`config.mk`:
```
export PLATFORM = ihp-sg13g2
export DESIGN_NAME = controlador_varredura
export DESIGN_NICKNAME = d
export VERILOG_FILES = /design/src/rtl/controlador_varredura.sv
export SDC_FILE = /design/constraint.sdc
export NUM_CORES = 1
export LEC_CHECK = 0
export BUFFER_PORTS_ARGS = -buffer_cell sg13g2_buf_1
export CAP_MARGIN = 20
export CORE_MARGIN = 20
export CORE_UTILIZATION = 48
export CTS_CLUSTER_SIZE = 8
export DETAILED_ROUTE_END_ITERATION = 7
export GPL_ROUTABILITY_DRIVEN = 1
export MAX_ROUTING_LAYER = Metal4
export PLACE_DENSITY_LB_ADDON = 0.12
export SLEW_MARGIN = 15
export SYNTH_ARGS = -nofsm -noshare
export SYNTH_HDL_FRONTEND = slang
export SYNTH_SLANG_ARGS = --single-unit
```
`constraint.sdc`:
```
create_clock -name clk -period 2.6 [get_ports clk]
set_input_delay 0.26 -clock clk [delete_from_list [all_inputs] [get_ports clk]]
set_output_delay 0.26 -clock clk [all_outputs]
set_load 0.02 [all_outputs]
```
`src/rtl/controlador_varredura.sv`:
```
// Scan and scroll controller for a 5x7 LED matrix: column multiplexing with an
// anti-ghosting blank at the start of every slot, and static/scroll/blink modes on a 5x16 frame.
module controlador_varredura #(
  parameter int SCAN_DIV      = 50000,
  parameter int BLANK_CYCLES  = 500,
  parameter int SCROLL_FRAMES = 20
) (
  input  logic        clk,
  input  logic        rst_n,
  input  logic        ch1,
  input  logic        ch0,
  input  logic [79:0] quadro,
  output logic [6:0]  acender_coluna,
  output logic [4:0]  linhas,
  output logic        inicio_quadro,
  output logic [3:0]  deslocamento
);

  localparam int CNT_W = (SCAN_DIV > 2) ? $clog2(SCAN_DIV) : 1;
  localparam int FC_W  = $clog2(SCROLL_FRAMES + 1);

  localparam logic [CNT_W-1:0] CNT_LAST   = CNT_W'(SCAN_DIV - 1);
  localparam logic [CNT_W-1:0] BLANK_LAST = CNT_W'(BLANK_CYCLES - 1);
  localparam logic [CNT_W-1:0] DRIVE_CNT0 = CNT_W'(BLANK_CYCLES);
  localparam logic [FC_W-1:0]  FC_LAST    = FC_W'(SCROLL_FRAMES - 1);

  typedef enum logic {BLANK, DRIVE} state_t;

  typedef enum logic [1:0] {
    M_STATIC = 2'b00,
    M_LEFT   = 2'b01,
    M_RIGHT  = 2'b10,
    M_BLINK  = 2'b11
  } mode_t;

  state_t           state_q, state_d;
  logic [CNT_W-1:0] cnt_q, cnt_d;
  logic [2:0]       col_q, col_d;
  logic [FC_W-1:0]  fc_q, fc_d;
  logic [1:0]       sync1_q, sync2_q;
  logic [1:0]       mode_q, mode_d;
  logic             vis_q, vis_d;
  logic [3:0]       desl_q, desl_d;
  logic [6:0]       acender_q, acender_d;
  logic [4:0]       linhas_q, linhas_d;
  logic             inicio_q, inicio_d;

  logic             start_w;
  logic             step_w;
  logic [3:0]       idx_w;
  logic [4:0]       pix_w;
  logic [6:0]       col_sel_w;

  // Counters describe the slot position; the output registers present it one cycle later.
  always_ff @(posedge clk or negedge rst_n) begin
    if (!rst_n) begin
      state_q   <= BLANK;
      cnt_q     <= '0;
      col_q     <= '0;
      fc_q      <= '0;
      sync1_q   <= '0;
      sync2_q   <= '0;
      mode_q    <= M_STATIC;
      vis_q     <= 1'b1;
      desl_q    <= '0;
      acender_q <= 7'h7F;
      linhas_q  <= '0;
      inicio_q  <= 1'b0;
    end else begin
      state_q   <= state_d;
      cnt_q     <= cnt_d;
      col_q     <= col_d;
      fc_q      <= fc_d;
      sync1_q   <= {ch1, ch0};
      sync2_q   <= sync1_q;
      mode_q    <= mode_d;
      vis_q     <= vis_d;
      desl_q    <= desl_d;
      acender_q <= acender_d;
      linhas_q  <= linhas_d;
      inicio_q  <= inicio_d;
    end
  end

  always_comb begin
    state_d = state_q;
    col_d   = col_q;
    cnt_d   = (cnt_q == CNT_LAST) ? '0 : cnt_q + 1'b1;

    unique case (state_q)
      BLANK: if (cnt_q == BLANK_LAST) state_d = DRIVE;
      DRIVE: begin
        if (cnt_q == CNT_LAST) begin
          state_d = BLANK;
          col_d   = (col_q == 3'd6) ? 3'd0 : col_q + 3'd1;
        end
      end
      default: state_d = BLANK;
    endcase
  end

  // Frame start: mode latch, frame count and scroll/blink step all happen together.
  always_comb begin
    start_w = (state_q == BLANK) && (cnt_q == '0) && (col_q == 3'd0);
    step_w  = start_w && (fc_q == FC_LAST);
    mode_d  = start_w ? sync2_q : mode_q;
    fc_d    = fc_q;
    desl_d  = desl_q;
    vis_d   = vis_q;

    if (start_w) begin
      fc_d = step_w ? '0 : fc_q + 1'b1;
      if (mode_d != M_BLINK) begin
        vis_d = 1'b1;
      end else if (step_w) begin
        vis_d = ~vis_q;
      end
      if (step_w && mode_d == M_LEFT)  desl_d = desl_q + 4'd1;
      if (step_w && mode_d == M_RIGHT) desl_d = desl_q - 4'd1;
    end
  end

  always_comb begin
    idx_w     = desl_q + {1'b0, col_q};
    col_sel_w = ~(7'b1000000 >> col_q);
    pix_w     = '0;
    for (int r = 0; r < 5; r++) begin
      pix_w[r] = quadro[r*16 + int'(idx_w)];
    end

    inicio_d  = start_w;
    acender_d = 7'h7F;
    linhas_d  = '0;
    if (state_q == DRIVE) begin
      acender_d = vis_q ? col_sel_w : 7'h7F;
      linhas_d  = (cnt_q == DRIVE_CNT0) ? pix_w : linhas_q;
    end
  end

  assign acender_coluna = acender_q;
  assign linhas         = linhas_q;
  assign inicio_quadro  = inicio_q;
  assign deslocamento   = desl_q;

endmodule

```
==> out/qor.csv, run 1 <==
stage;metric;value;unit
clock_network;Root Buffer Master;sg13g2_buf_4;
yosys;leading post-synthesis cells by instance count;51 x sg13g2_nand2_1, 49 x sg13g2_dfrbpq_1, 47 x sg13g2_mux2_1;
sta;Post-Route Hold Slack;0.108;ns
power;total power divided by cell area;199;nW/µm²
yosys;Ys Warns;1;
yosys;synthesized cell area;6160;µm²
clock_network;H-tree levels;3;
clock_network;count of cells resized by post-cts repair;0;
sta;measured slew at the worst slew-check pin;0.398;ns
critical_path;crit-path leading delay family;buffers and inverters;
clock_network;clock input transition at the sequential cells of the worst setup and hold paths;0.05;ns
critical_path;launch instance of the worst register-to-register path;col_q[1]$_DFFE_PN0P_;
route;number of DRC markers in iteration 0;131;
yosys;proportion of netlist area held by the largest area contributor;39.0;%
yosys;net count after synthesis;456;
global_routing;global route hottest layer;Metal2;
global_routing;pin count of the biggest net entering global routing;9;
clock_network;post-CTS setup buffers;0;
critical_path;maximum cell stage delay along the critical path;0.36;ns
job;number of max-cap violations;0;
sta;final slew viol count;0;
critical_path;Most Frequent Cell on Critical Path;sg13g2_buf_1;
yosys;count of distinct cell types in the synthesized netlist;34;
sta;normalized max-slew margin;84.1;%
route;Routed Wire Length;12500;µm
place;Port-buffer cells;100;
die;number of primary I/O pins;101;
min_path;startpoint of the worst hold path;ch1;
die;site row count;29;
clock_network;clk buf depth;2;
yosys;largest area contributor in the netlist;sg13g2_dfrbpq_1;
critical_path;largest fanout on the critical path;7;
clock_network;clock insertion delay at the later pin of the skew report;0.23;ns
yosys;mean instance size in the synthesized netlist;16.6;µm²
critical_path;cell with the largest stage delay on the worst path;sg13g2_xnor2_1;
global_routing;Metal2 demand-to-capacity share in global routing;18.0;%
die;starting density of the core;49.8;%
cells_and_area;diodes inserted;0;
critical_path;critical path class;flip-flop to flip-flop;
outcome;result of the run;completed;
sta;setup-violating endpoint count in the final report;0;
global_routing;first-pass GRT wire length;19600;µm
critical_path;CP Launch Type;flip-flop;
die;Core Region;12400;µm²
route;total routed wire length on the Metal2 layer;6960;µm
route;remaining number of nets flagged by the antenna check after routing;0;
power;leakage power;363;nW
global_routing;number of antenna violations at the first check in global routing;0;
clock_network;cts hold-fix bufs;0;
yosys;number of flip-flops and latches in the synthesized netlist;49;
route;total Metal4 wirelength after detailed routing;170;µm
cells_and_area;final non-filler cell total;494;
power;maximum vdd drop;0.00248;V
critical_path;Crit path buffers/inverters;3;
global_routing;Metal4 Usage GRT;0;%
global_routing;grt Metal3 use;11.6;%
critical_path;cells traversed along the worst timing path;buf_1 > xnor2_1 > buf_1 > buf_1 > mux2_1 > a22oi_1 > nand4_1 > nand4_1 > o21ai_1;
min_path;HP Class;primary input to flip-flop;
clock_network;TritonCTS Buffers;9;
route;Avg WL per Cell;25.3;µm
global_routing;gr usage total;10.0;%
route;DR pass1 iterations;5;
yosys;most instantiated flip-flop cell in the synthesis netlist;sg13g2_dfrbpq_1;
critical_path;CP endpoint kind;flip-flop;
critical_path;Required @ worst endpoint;2.71;ns
route;via count;2981;
sta;maximum achievable frequency;0.523;GHz
cells_and_area;layout net count;573;
place;final HPWL from detailed placement;10400;µm
die;horizontal extent of the die;153;µm
sta;Total Negative Setup Slacks;0;ns
global_routing;vias in the first global route;3106;
sta;number of max-fanout violations in the final report;0;
yosys;most instantiated library cell after synthesis;sg13g2_nand2_1;
clock_network;Clock Sink Count;49;
die;tap cell instance count;0;
die;die height;153;µm
yosys;cell types occupying the most area after synthesis;sg13g2_dfrbpq_1 39%, sg13g2_mux2_1 14%, sg13g2_nand2_1 6.0%;
yosys;Synth Instances;372;
critical_path;arrival time worst endpoint;2.02;ns
yosys;sequential fraction of the synthesis area;39.0;%
route;total length of routed Metal3 wires;5340;µm
cells_and_area;Filler Cell Count;702;
sta;Final Critical Period;1.91;ns
cells_and_area;area growth from synthesis to layout;13.6;%
sta;share of the clock period used by the worst path after layout;73.5;%
clock_network;CTS tree;done;
global_routing;overflow left after global routing;0;
die;floorplan die area;23500;µm²
sta;Setup Skew;0.00737;ns
place;routability cong.;0.761;
route;mean number of vias per cell;6.03;
cells_and_area;layout cell share with drive strength beyond 1;4.05;%
sta;hold violation total from the final report;0;
route;detailed-route DRC error count;0;
critical_path;Crit. Startpoint;col_q[1]$_DFFE_PN0P_;
place;Placed Instances;478;
sta;setup repair after global routing missed its margin;no;
-- metal layers --
metal   part of all wire [%]  up-vias
Metal4                   1.4        0
Metal3                    43       35
Metal1                     -     1612
Metal5                     0        -
Metal2                    56     1334
-- metrics by stage --
stage,instance area (µm²),total power (W),setup slack [ns],utilization [%]
after floorplan,6160,0.00106,1.09,-
after global placement,6830,0.00110,0.764,55.3
after detailed placement,6830,0.00110,0.709,55.3
after CTS,7000,0.00140,0.667,56.6
after global routing,7000,0.00144,0.509,56.6
final,7000,0.00139,0.689,56.6
-- final cells by class --
type	instances	area, µm²	share of cell area [%]
clock buffer	9	131	1.87
clock inverter	7	38.1	0.544
inverter	12	65.3	0.933
multi-input combinational	281	3380	48.3
sequential	49	2400	34.3
timing repair buffer	136	987	14.1
-- cells in the final DEF (no fill, tap or decap), types with 11 or more instances in the layout --
master and instances:
sg13g2_buf_1 136, sg13g2_inv_1 19, sg13g2_nand2_1 51, sg13g2_a22oi_1 21, sg13g2_nor2_1 14, sg13g2_xnor2_1 16, sg13g2_nand3_1 16, sg13g2_nand4_1 17
sg13g2_xor2_1 11, sg13g2_dfrbpq_1 49, sg13g2_o21ai_1 17, sg13g2_mux2_1 47
-- power by group --
group          internal, W  switching (W)  total (W)
clock             0.000136       0.000167   0.000302
combinational    0.0000446      0.0000369  0.0000815
sequential         0.00101     0.00000103    0.00101
total              0.00119       0.000204    0.00139
-- worst paths after layout --
path / endpoint / cells after the start / slack (ns)
setup / recovery: linhas[0]$_DFFE_PN0P_ / 9 / 0.69
hold / removal: sync1_q[1]$_DFF_PN0_ / 1 / 0.11
setup reg to reg: linhas[0]$_DFFE_PN0P_ / 9 / 0.69
hold reg to reg: sync2_q[1]$_DFF_PN0_ / 0 / 0.20
max in group asynchronous: sync2_q[1]$_DFF_PN0_ / 4 / 1.62
min in group asynchronous: col_q[0]$_DFFE_PN0P_ / 1 / 0.28
-- state kept, by name (all words and copies together) (netlist names) --
name and count:
vis_q 1, state_q 1, cnt_q 16, col_q 3
sync1_q 2, linhas 5, fc_q 5, acender_coluna 7
deslocamento 4, inicio_quadro 1, mode_q 2, sync2_q 2
-- kinds of logic (layout without fill, tap and decap cells) --
logic type	after synthesis	in the layout	share of synthesized area, %
AO/OA/AOI/OAI	52	52	8.88
AND/OR/NAND/NOR	147	147	22.0
flip-flops	49	49	39.0
XOR/XNOR	27	27	6.36
buffers and inverters	42	164	6.18
multiplexers	55	55	17.6
No activity file was read; power rests on OpenSTA's default activity.
==> run 2: changes to the inputs <==
==> constraint.sdc (replaced) <==
create_clock -name clk -period 1.7 [get_ports clk]
set_input_delay 0.17 -clock clk [delete_from_list [all_inputs] [get_ports clk]]
set_output_delay 0.17 -clock clk [all_outputs]
set_load 0.02 [all_outputs]
==> out/qor.csv, run 2 (synthesized netlist as in run 1, its figures left out) <==
stage;metric;value;unit;change
outcome;result of the run;completed;;
die;die height;153;µm;unchanged
place;final HPWL from detailed placement;10600;µm;+1.7%
place;Place WS;0.0636;ns;-0.645 ns
place;Placed Instances;488;;+2.1%
die;horizontal extent of the die;153;µm;unchanged
min_path;HP Class;flip-flop to flip-flop;;
global_routing;overflow left after global routing;0;;unchanged
cells_and_area;diodes inserted;0;;unchanged
global_routing;pin count of the biggest net entering global routing;9;;unchanged
global_routing;vias in the first global route;3164;;+1.9%
die;site row count;29;;unchanged
cells_and_area;register with the most flip-flops;cnt_q;;
sta;Setup Skew;0.00497;ns;-0.00239 ns
sta;final slew viol count;0;;unchanged
route;mean number of vias per cell;5.83;;-3.3%
route;Avg WL per Cell;24.6;µm;-2.5%
sta;Final Critical Period;1.62;ns;-0.295 ns
job;number of max-cap violations;0;;unchanged
cells_and_area;area growth from synthesis to layout;16.6;%;
place;Placement Cell Area;6970;µm²;+2.0%
global_routing;number of antenna violations at the first check in global routing;0;;unchanged
die;floorplan die area;23500;µm²;unchanged
sta;hold violation total from the final report;0;;unchanged
cells_and_area;number of flip-flops in the largest register;16;;unchanged
cells_and_area;final non-filler cell total;508;;+2.8%
clock_network;clock insertion delay at the later pin of the skew report;0.23;ns;about the same
power;maximum vdd drop;0.0107;V;+330%
route;DR pass1 iterations;4;;-1
global_routing;first-pass GRT wire length;19900;µm;+1.8%
critical_path;CP Launch Type;flip-flop;;
cells_and_area;area taken by multi-input logic gates;3380;µm²;about the same
cells_and_area;Filler Cell Count;666;;-5.1%
route;via count;2963;;-0.60%
critical_path;CP endpoint kind;flip-flop;;
route;detailed-route DRC error count;0;;unchanged
place;Port-buffer cells;100;;unchanged
clock_network;clock input transition at the sequential cells of the worst setup and hold paths;0.05;ns;about the same
sta;measured slew at the worst slew-check pin;0.401;ns;+0.00326 ns
cells_and_area;layout net count;587;;+2.4%
power;leakage power;360;nW;-0.93%
sta;crit path setup slack, layout;0.0845;ns;-0.605 ns
critical_path;Required @ worst endpoint;1.82;ns;-0.89 ns
cells_and_area;flip-flop and latch area;2400;µm²;unchanged
route;remaining number of nets flagged by the antenna check after routing;0;;unchanged
route;Routed Wire Length;12500;µm;+0.25%
clock_network;TritonCTS Buffers;9;;unchanged
clock_network;H-tree levels;3;;unchanged
critical_path;largest fanout on the critical path;8;;+1
place;routability cong.;0.730;;-4.0%
critical_path;critical path class;flip-flop to flip-flop;;
sta;setup-violating endpoint count in the final report;0;;unchanged
clock_network;Root Buffer Master;sg13g2_buf_4;;
sta;share of the clock period used by the worst path after layout;95.0;%;+22 points
route;number of DRC markers in iteration 0;102;;-22%
critical_path;arrival time worst endpoint;1.73;ns;-0.29 ns
sta;number of max-fanout violations in the final report;0;;unchanged
global_routing;gr usage total;10.1;%;+0.041 points
clock_network;Clock Sink Count;49;;unchanged
die;Core Region;12400;µm²;unchanged
clock_network;CTS tree;done;;
route;total Metal4 wirelength after detailed routing;256;µm;+51%
die;number of primary I/O pins;101;;unchanged
sta;maximum achievable frequency;0.619;GHz;+18%
route;total routed wire length on the Metal2 layer;6930;µm;-0.50%
cells_and_area;commonest non-fill, non-tap cells in the layout;140 x sg13g2_buf_1, 51 x sg13g2_nand2_1, 49 x sg13g2_dfrbpq_1, 47 x sg13g2_mux2_1, 21 x sg13g2_a22oi_1;;
die;tap cell instance count;0;;unchanged
power;total power divided by cell area;296;nW/µm²;+49%
clock_network;clk buf depth;2;;unchanged
cells_and_area;utilization after layout;58.1;%;+1.5 points
die;starting density of the core;49.8;%;unchanged
cells_and_area;layout cell share with drive strength beyond 1;5.71;%;+1.7 points
sta;normalized max-slew margin;84.0;%;-0.13 points
sta;setup repair after global routing missed its margin;yes;;
cells_and_area;total non-filler cell area in the finished layout;7190;µm²;+2.6%
cells_and_area;most common cell after layout, fill and taps aside;sg13g2_buf_1;;
route;total length of routed Metal3 wires;5320;µm;-0.37%
run 2: cell count changes in the layout (fill, tap and decap cells not counted):
cell | previous run | this run
sg13g2_and2_1 | 4 | 3
sg13g2_buf_8 | 0 | 3
sg13g2_and2_2 | 0 | 1
sg13g2_buf_2 | 0 | 4
sg13g2_buf_4 | 9 | 10
sg13g2_buf_1 | 136 | 140
sg13g2_dlygate4sd3_1 | 0 | 2
run 2: worst paths after layout:
| path | cells past startpoint | endpoint | startpoint | slack [ns] |
|---|---|---|---|---|
| worst max-delay path | 8 | linhas[2]$_DFFE_PN0P_ | col_q[1]$_DFFE_PN0P_ | 0.08 |
| worst min-delay path | 0 | sync2_q[0]$_DFF_PN0_ | sync1_q[0]$_DFF_PN0_ | 0.20 |
| max in group asynchronous | 3 | cnt_q[6]$_DFF_PN0_ | rst_n | 0.99 |
| min in group asynchronous | 1 | linhas[3]$_DFFE_PN0P_ | rst_n | 0.26 |
| worst max register to register | 8 | linhas[2]$_DFFE_PN0P_ | col_q[1]$_DFFE_PN0P_ | 0.08 |
| worst min register to register | 0 | sync2_q[0]$_DFF_PN0_ | sync1_q[0]$_DFF_PN0_ | 0.20 |
run 2: area by class of cell:
cell class              count  share of cell area (%)
multi-input cells         281                    47.1
flip-flops and latches     49                    33.4
repair buffers            150                    16.3
clock buffers               9                    1.82
inverters                  12                   0.909
clock inverters             7                   0.530
run 2: layer usage:
metal,vias up,GRT usage (%),share of wire [%]
Metal2,1287,18.6,55
Metal1,1633,-,-
Metal5,-,-,0
Metal3,43,11.2,43
Metal4,0,0,2.0
run 2: critical path: stages, from the launching register on:
cell and delay [ns]:
sg13g2_dfrbpq_1 0.26, sg13g2_buf_1 0.14, sg13g2_a21o_1 0.13, sg13g2_a221oi_1 0.23, sg13g2_and2_2 0.25, sg13g2_buf_1 0.16, sg13g2_nand2_1 0.08, sg13g2_a221oi_1 0.16
sg13g2_o21ai_1 0.09
run 2: report_power, final:
part	total (W)	internal, W	switching, W
registers	0.00154	0.00154	0.00000144
logic	0.000129	0.0000715	0.0000570
clock network	0.000456	0.000207	0.000249
run 2: stage by stage:
step | total power, W | TNS [ns] | hold WS [ns]
after floorplan | 0.00161 | 0 | 0.184
after global placement | 0.00169 | 0 | 0.184
after detailed placement | 0.00169 | 0 | 0.184
after CTS | 0.00214 | 0 | 0.00407
after global routing | 0.00220 | -0.00766 | 0.201
final | 0.00213 | 0 | 0.196
run 2: timing repair:
action | 4_1_cts | 5_1_grt
hold buffers | 0 | 2
setup buffers | 0 | 2
setup endpoints to repair | 0 | 5
hold endpoints to repair | 0 | 2
gates resized for setup | 0 | 1
==> run 3: changes to the inputs <==
--- a/config.mk
+++ b/config.mk
@@ -7,8 +7,10 @@
 export LEC_CHECK = 0
 export BUFFER_PORTS_ARGS = -buffer_cell sg13g2_buf_1
 export CAP_MARGIN = 20
+export CELL_PAD_IN_SITES_DETAIL_PLACEMENT = 1
+export CELL_PAD_IN_SITES_GLOBAL_PLACEMENT = 2
 export CORE_MARGIN = 20
-export CORE_UTILIZATION = 48
+export CORE_UTILIZATION = 32
 export CTS_CLUSTER_SIZE = 8
 export DETAILED_ROUTE_END_ITERATION = 7
 export GPL_ROUTABILITY_DRIVEN = 1
==> out/qor.csv, run 3 (synthesized netlist as in run 1, its figures left out) <==
stage;metric;value;unit;change
sta;maximum achievable frequency;0.634;GHz;+2.4%
power;maximum vdd drop;0.00216;V;-80%
critical_path;maximum cell stage delay along the critical path;0.23;ns;-0.03 ns
cells_and_area;most common cell after layout, fill and taps aside;sg13g2_buf_1;;
sta;normalized max-slew margin;84.4;%;+0.40 points
route;via count;3069;;+3.6%
critical_path;Required @ worst endpoint;1.81;ns;about the same
global_routing;gr usage total;8.84;%;-1.2 points
die;Core Region;18800;µm²;+52%
die;floorplan die area;32000;µm²;+36%
global_routing;number of antenna violations at the first check in global routing;0;;unchanged
cells_and_area;layout net count;589;;+0.34%
sta;Setup Skew;0.00779;ns;+0.00282 ns
die;horizontal extent of the die;179;µm;+17%
die;number of primary I/O pins;101;;unchanged
place;Placement Cell Area;6980;µm²;+0.16%
power;leakage power;704;nW;+96%
sta;Final Critical Period;1.58;ns;-0.0378 ns
cells_and_area;layout cell share with drive strength beyond 1;6.27;%;+0.57 points
sta;setup-violating endpoint count in the final report;0;;unchanged
route;Routed Wire Length;15100;µm;+21%
sta;setup repair after global routing missed its margin;no;;
cells_and_area;area taken by multi-input logic gates;3390;µm²;+0.11%
route;Avg WL per Cell;29.6;µm;+20%
clock_network;Clock Sink Count;49;;unchanged
cells_and_area;register with the most flip-flops;cnt_q;;
clock_network;CTS tree;done;;
die;site row count;36;;+24%
critical_path;arrival time worst endpoint;1.69;ns;-0.04 ns
critical_path;cells traversed along the worst timing path;buf_2 > xnor2_1 > buf_8 > buf_2 > mux2_1 > a22oi_1 > nand2_1 > a221oi_1 > o21ai_1;;
cells_and_area;diodes inserted;0;;unchanged
cells_and_area;commonest non-fill, non-tap cells in the layout;141 x sg13g2_buf_1, 50 x sg13g2_nand2_1, 48 x sg13g2_dfrbpq_1, 47 x sg13g2_mux2_1, 21 x sg13g2_a22oi_1;;
place;routability cong.;0.619;;-15%
power;total power divided by cell area;299;nW/µm²;+0.83%
clock_network;clock input transition at the sequential cells of the worst setup and hold paths;0.05;ns;about the same
route;total Metal4 wirelength after detailed routing;71;µm;-72%
place;Port-buffer cells;100;;unchanged
clock_network;H-tree levels;3;;unchanged
critical_path;cell with the largest stage delay on the worst path;sg13g2_dfrbpq_2;;
die;tap cell instance count;0;;unchanged
cells_and_area;area growth from synthesis to layout;16.8;%;
sta;measured slew at the worst slew-check pin;0.391;ns;-0.00995 ns
sta;share of the clock period used by the worst path after layout;92.8;%;-2.2 points
route;remaining number of nets flagged by the antenna check after routing;0;;unchanged
global_routing;pin count of the biggest net entering global routing;9;;unchanged
critical_path;critical path class;flip-flop to flip-flop;;
die;starting density of the core;32.8;%;-17 points
sta;Total Negative Setup Slacks;0;ns;unchanged
cells_and_area;total non-filler cell area in the finished layout;7190;µm²;+0.10%
clock_network;clk buf depth;2;;unchanged
route;detailed-route DRC error count;0;;unchanged
route;total length of routed Metal3 wires;6640;µm;+25%
clock_network;Root Buffer Master;sg13g2_buf_4;;
critical_path;CP Launch Type;flip-flop;;
sta;crit path setup slack, layout;0.122;ns;+0.0378 ns
cells_and_area;Filler Cell Count;1392;;+110%
critical_path;largest fanout on the critical path;8;;unchanged
critical_path;Most Frequent Cell on Critical Path;sg13g2_buf_2;;
global_routing;first-pass GRT wire length;23000;µm;+15%
place;final HPWL from detailed placement;12600;µm;+19%
outcome;result of the run;completed;;
route;DR pass1 iterations;4;;unchanged
critical_path;CP endpoint kind;flip-flop;;
route;mean number of vias per cell;6.02;;+3.2%
place;Place WS;0.0536;ns;-0.0101 ns
sta;final slew viol count;0;;unchanged
min_path;HP Class;flip-flop to flip-flop;;
route;number of DRC markers in iteration 0;103;;+0.98%
sta;hold violation total from the final report;0;;unchanged
sta;number of max-fanout violations in the final report;0;;unchanged
job;number of max-cap violations;0;;unchanged
global_routing;vias in the first global route;3473;;+9.8%
cells_and_area;flip-flop and latch area;2400;µm²;about the same
clock_network;TritonCTS Buffers;9;;unchanged
global_routing;overflow left after global routing;0;;unchanged
cells_and_area;number of flip-flops in the largest register;16;;unchanged
route;total routed wire length on the Metal2 layer;8400;µm;+21%
die;die height;179;µm;+17%
clock_network;clock insertion delay at the later pin of the skew report;0.24;ns;about the same
[run 3: changes by cell type in the layout (fill, tap and decap cells not counted), sizes merged]
cell and change:
buf +2
[run 3: routing by layer]
layer,vias up,global-route usage [%],share of wire [%]
Metal5,-,-,0
Metal4,0,0,0.47
Metal3,12,10.5,44
Metal1,1640,-,-
Metal2,1417,15.6,56
[run 3: repair_timing]
action | CTS | global route
endpoints found under the hold margin | 2 | 0
hold buffers | 2 | 0
setup buffers | 0 | 0
endpoints found under the setup margin | 0 | 5
resized for setup | 0 | 5
[run 3: worst paths after layout]
check	from	end	slack, ns	cells past startpoint
worst max-delay path	col_q[1]$_DFFE_PN0P_	linhas[0]$_DFFE_PN0P_	0.12	9
worst min-delay path	sync1_q[1]$_DFF_PN0_	sync2_q[1]$_DFF_PN0_	0.20	0
worst max register to register	col_q[1]$_DFFE_PN0P_	linhas[0]$_DFFE_PN0P_	0.12	9
worst min register to register	sync1_q[1]$_DFF_PN0_	sync2_q[1]$_DFF_PN0_	0.20	0
max in group asynchronous	rst_n	fc_q[0]$_DFFE_PN0P_	0.95	3
min in group asynchronous	rst_n	cnt_q[5]$_DFF_PN0_	0.25	1
[run 3: layout make-up]
cell class / count / share of cell area, %
Inverter: 12 / 0.908
Timing Repair Buffer: 152 / 16.3
Clock inverter: 7 / 0.530
Sequential cell: 49 / 33.4
Multi-Input combinational cell: 281 / 47.1
Clock buffer: 9 / 1.82
[run 3: critical path, delay by kind of cell (launching register included)]
family | cells | cell delay (ns)
mux | 1 | 0.19
simple gates | 1 | 0.08
buf+inv | 3 | 0.41
xor+xnor | 1 | 0.12
compound gates | 3 | 0.44
flops | 1 | 0.23
[run 3: power breakdown]
| group | internal [W] | switching [W] | total, W |
|---|---|---|---|
| clock | 0.000208 | 0.000265 | 0.000474 |
| combinational | 0.0000713 | 0.0000606 | 0.000132 |
| sequential | 0.00154 | 0.00000170 | 0.00154 |
[run 3: through the flow]
step                      total power (W)  std cells  util [%]  hold slack [ns]
after floorplan                   0.00161        372         -            0.184
after global placement            0.00169        492      37.1            0.185
after detailed placement          0.00169        492      37.1            0.186
after CTS                         0.00217        510      38.2            0.199
after global routing              0.00223        510      38.2            0.205
final                             0.00215        510      38.2            0.199
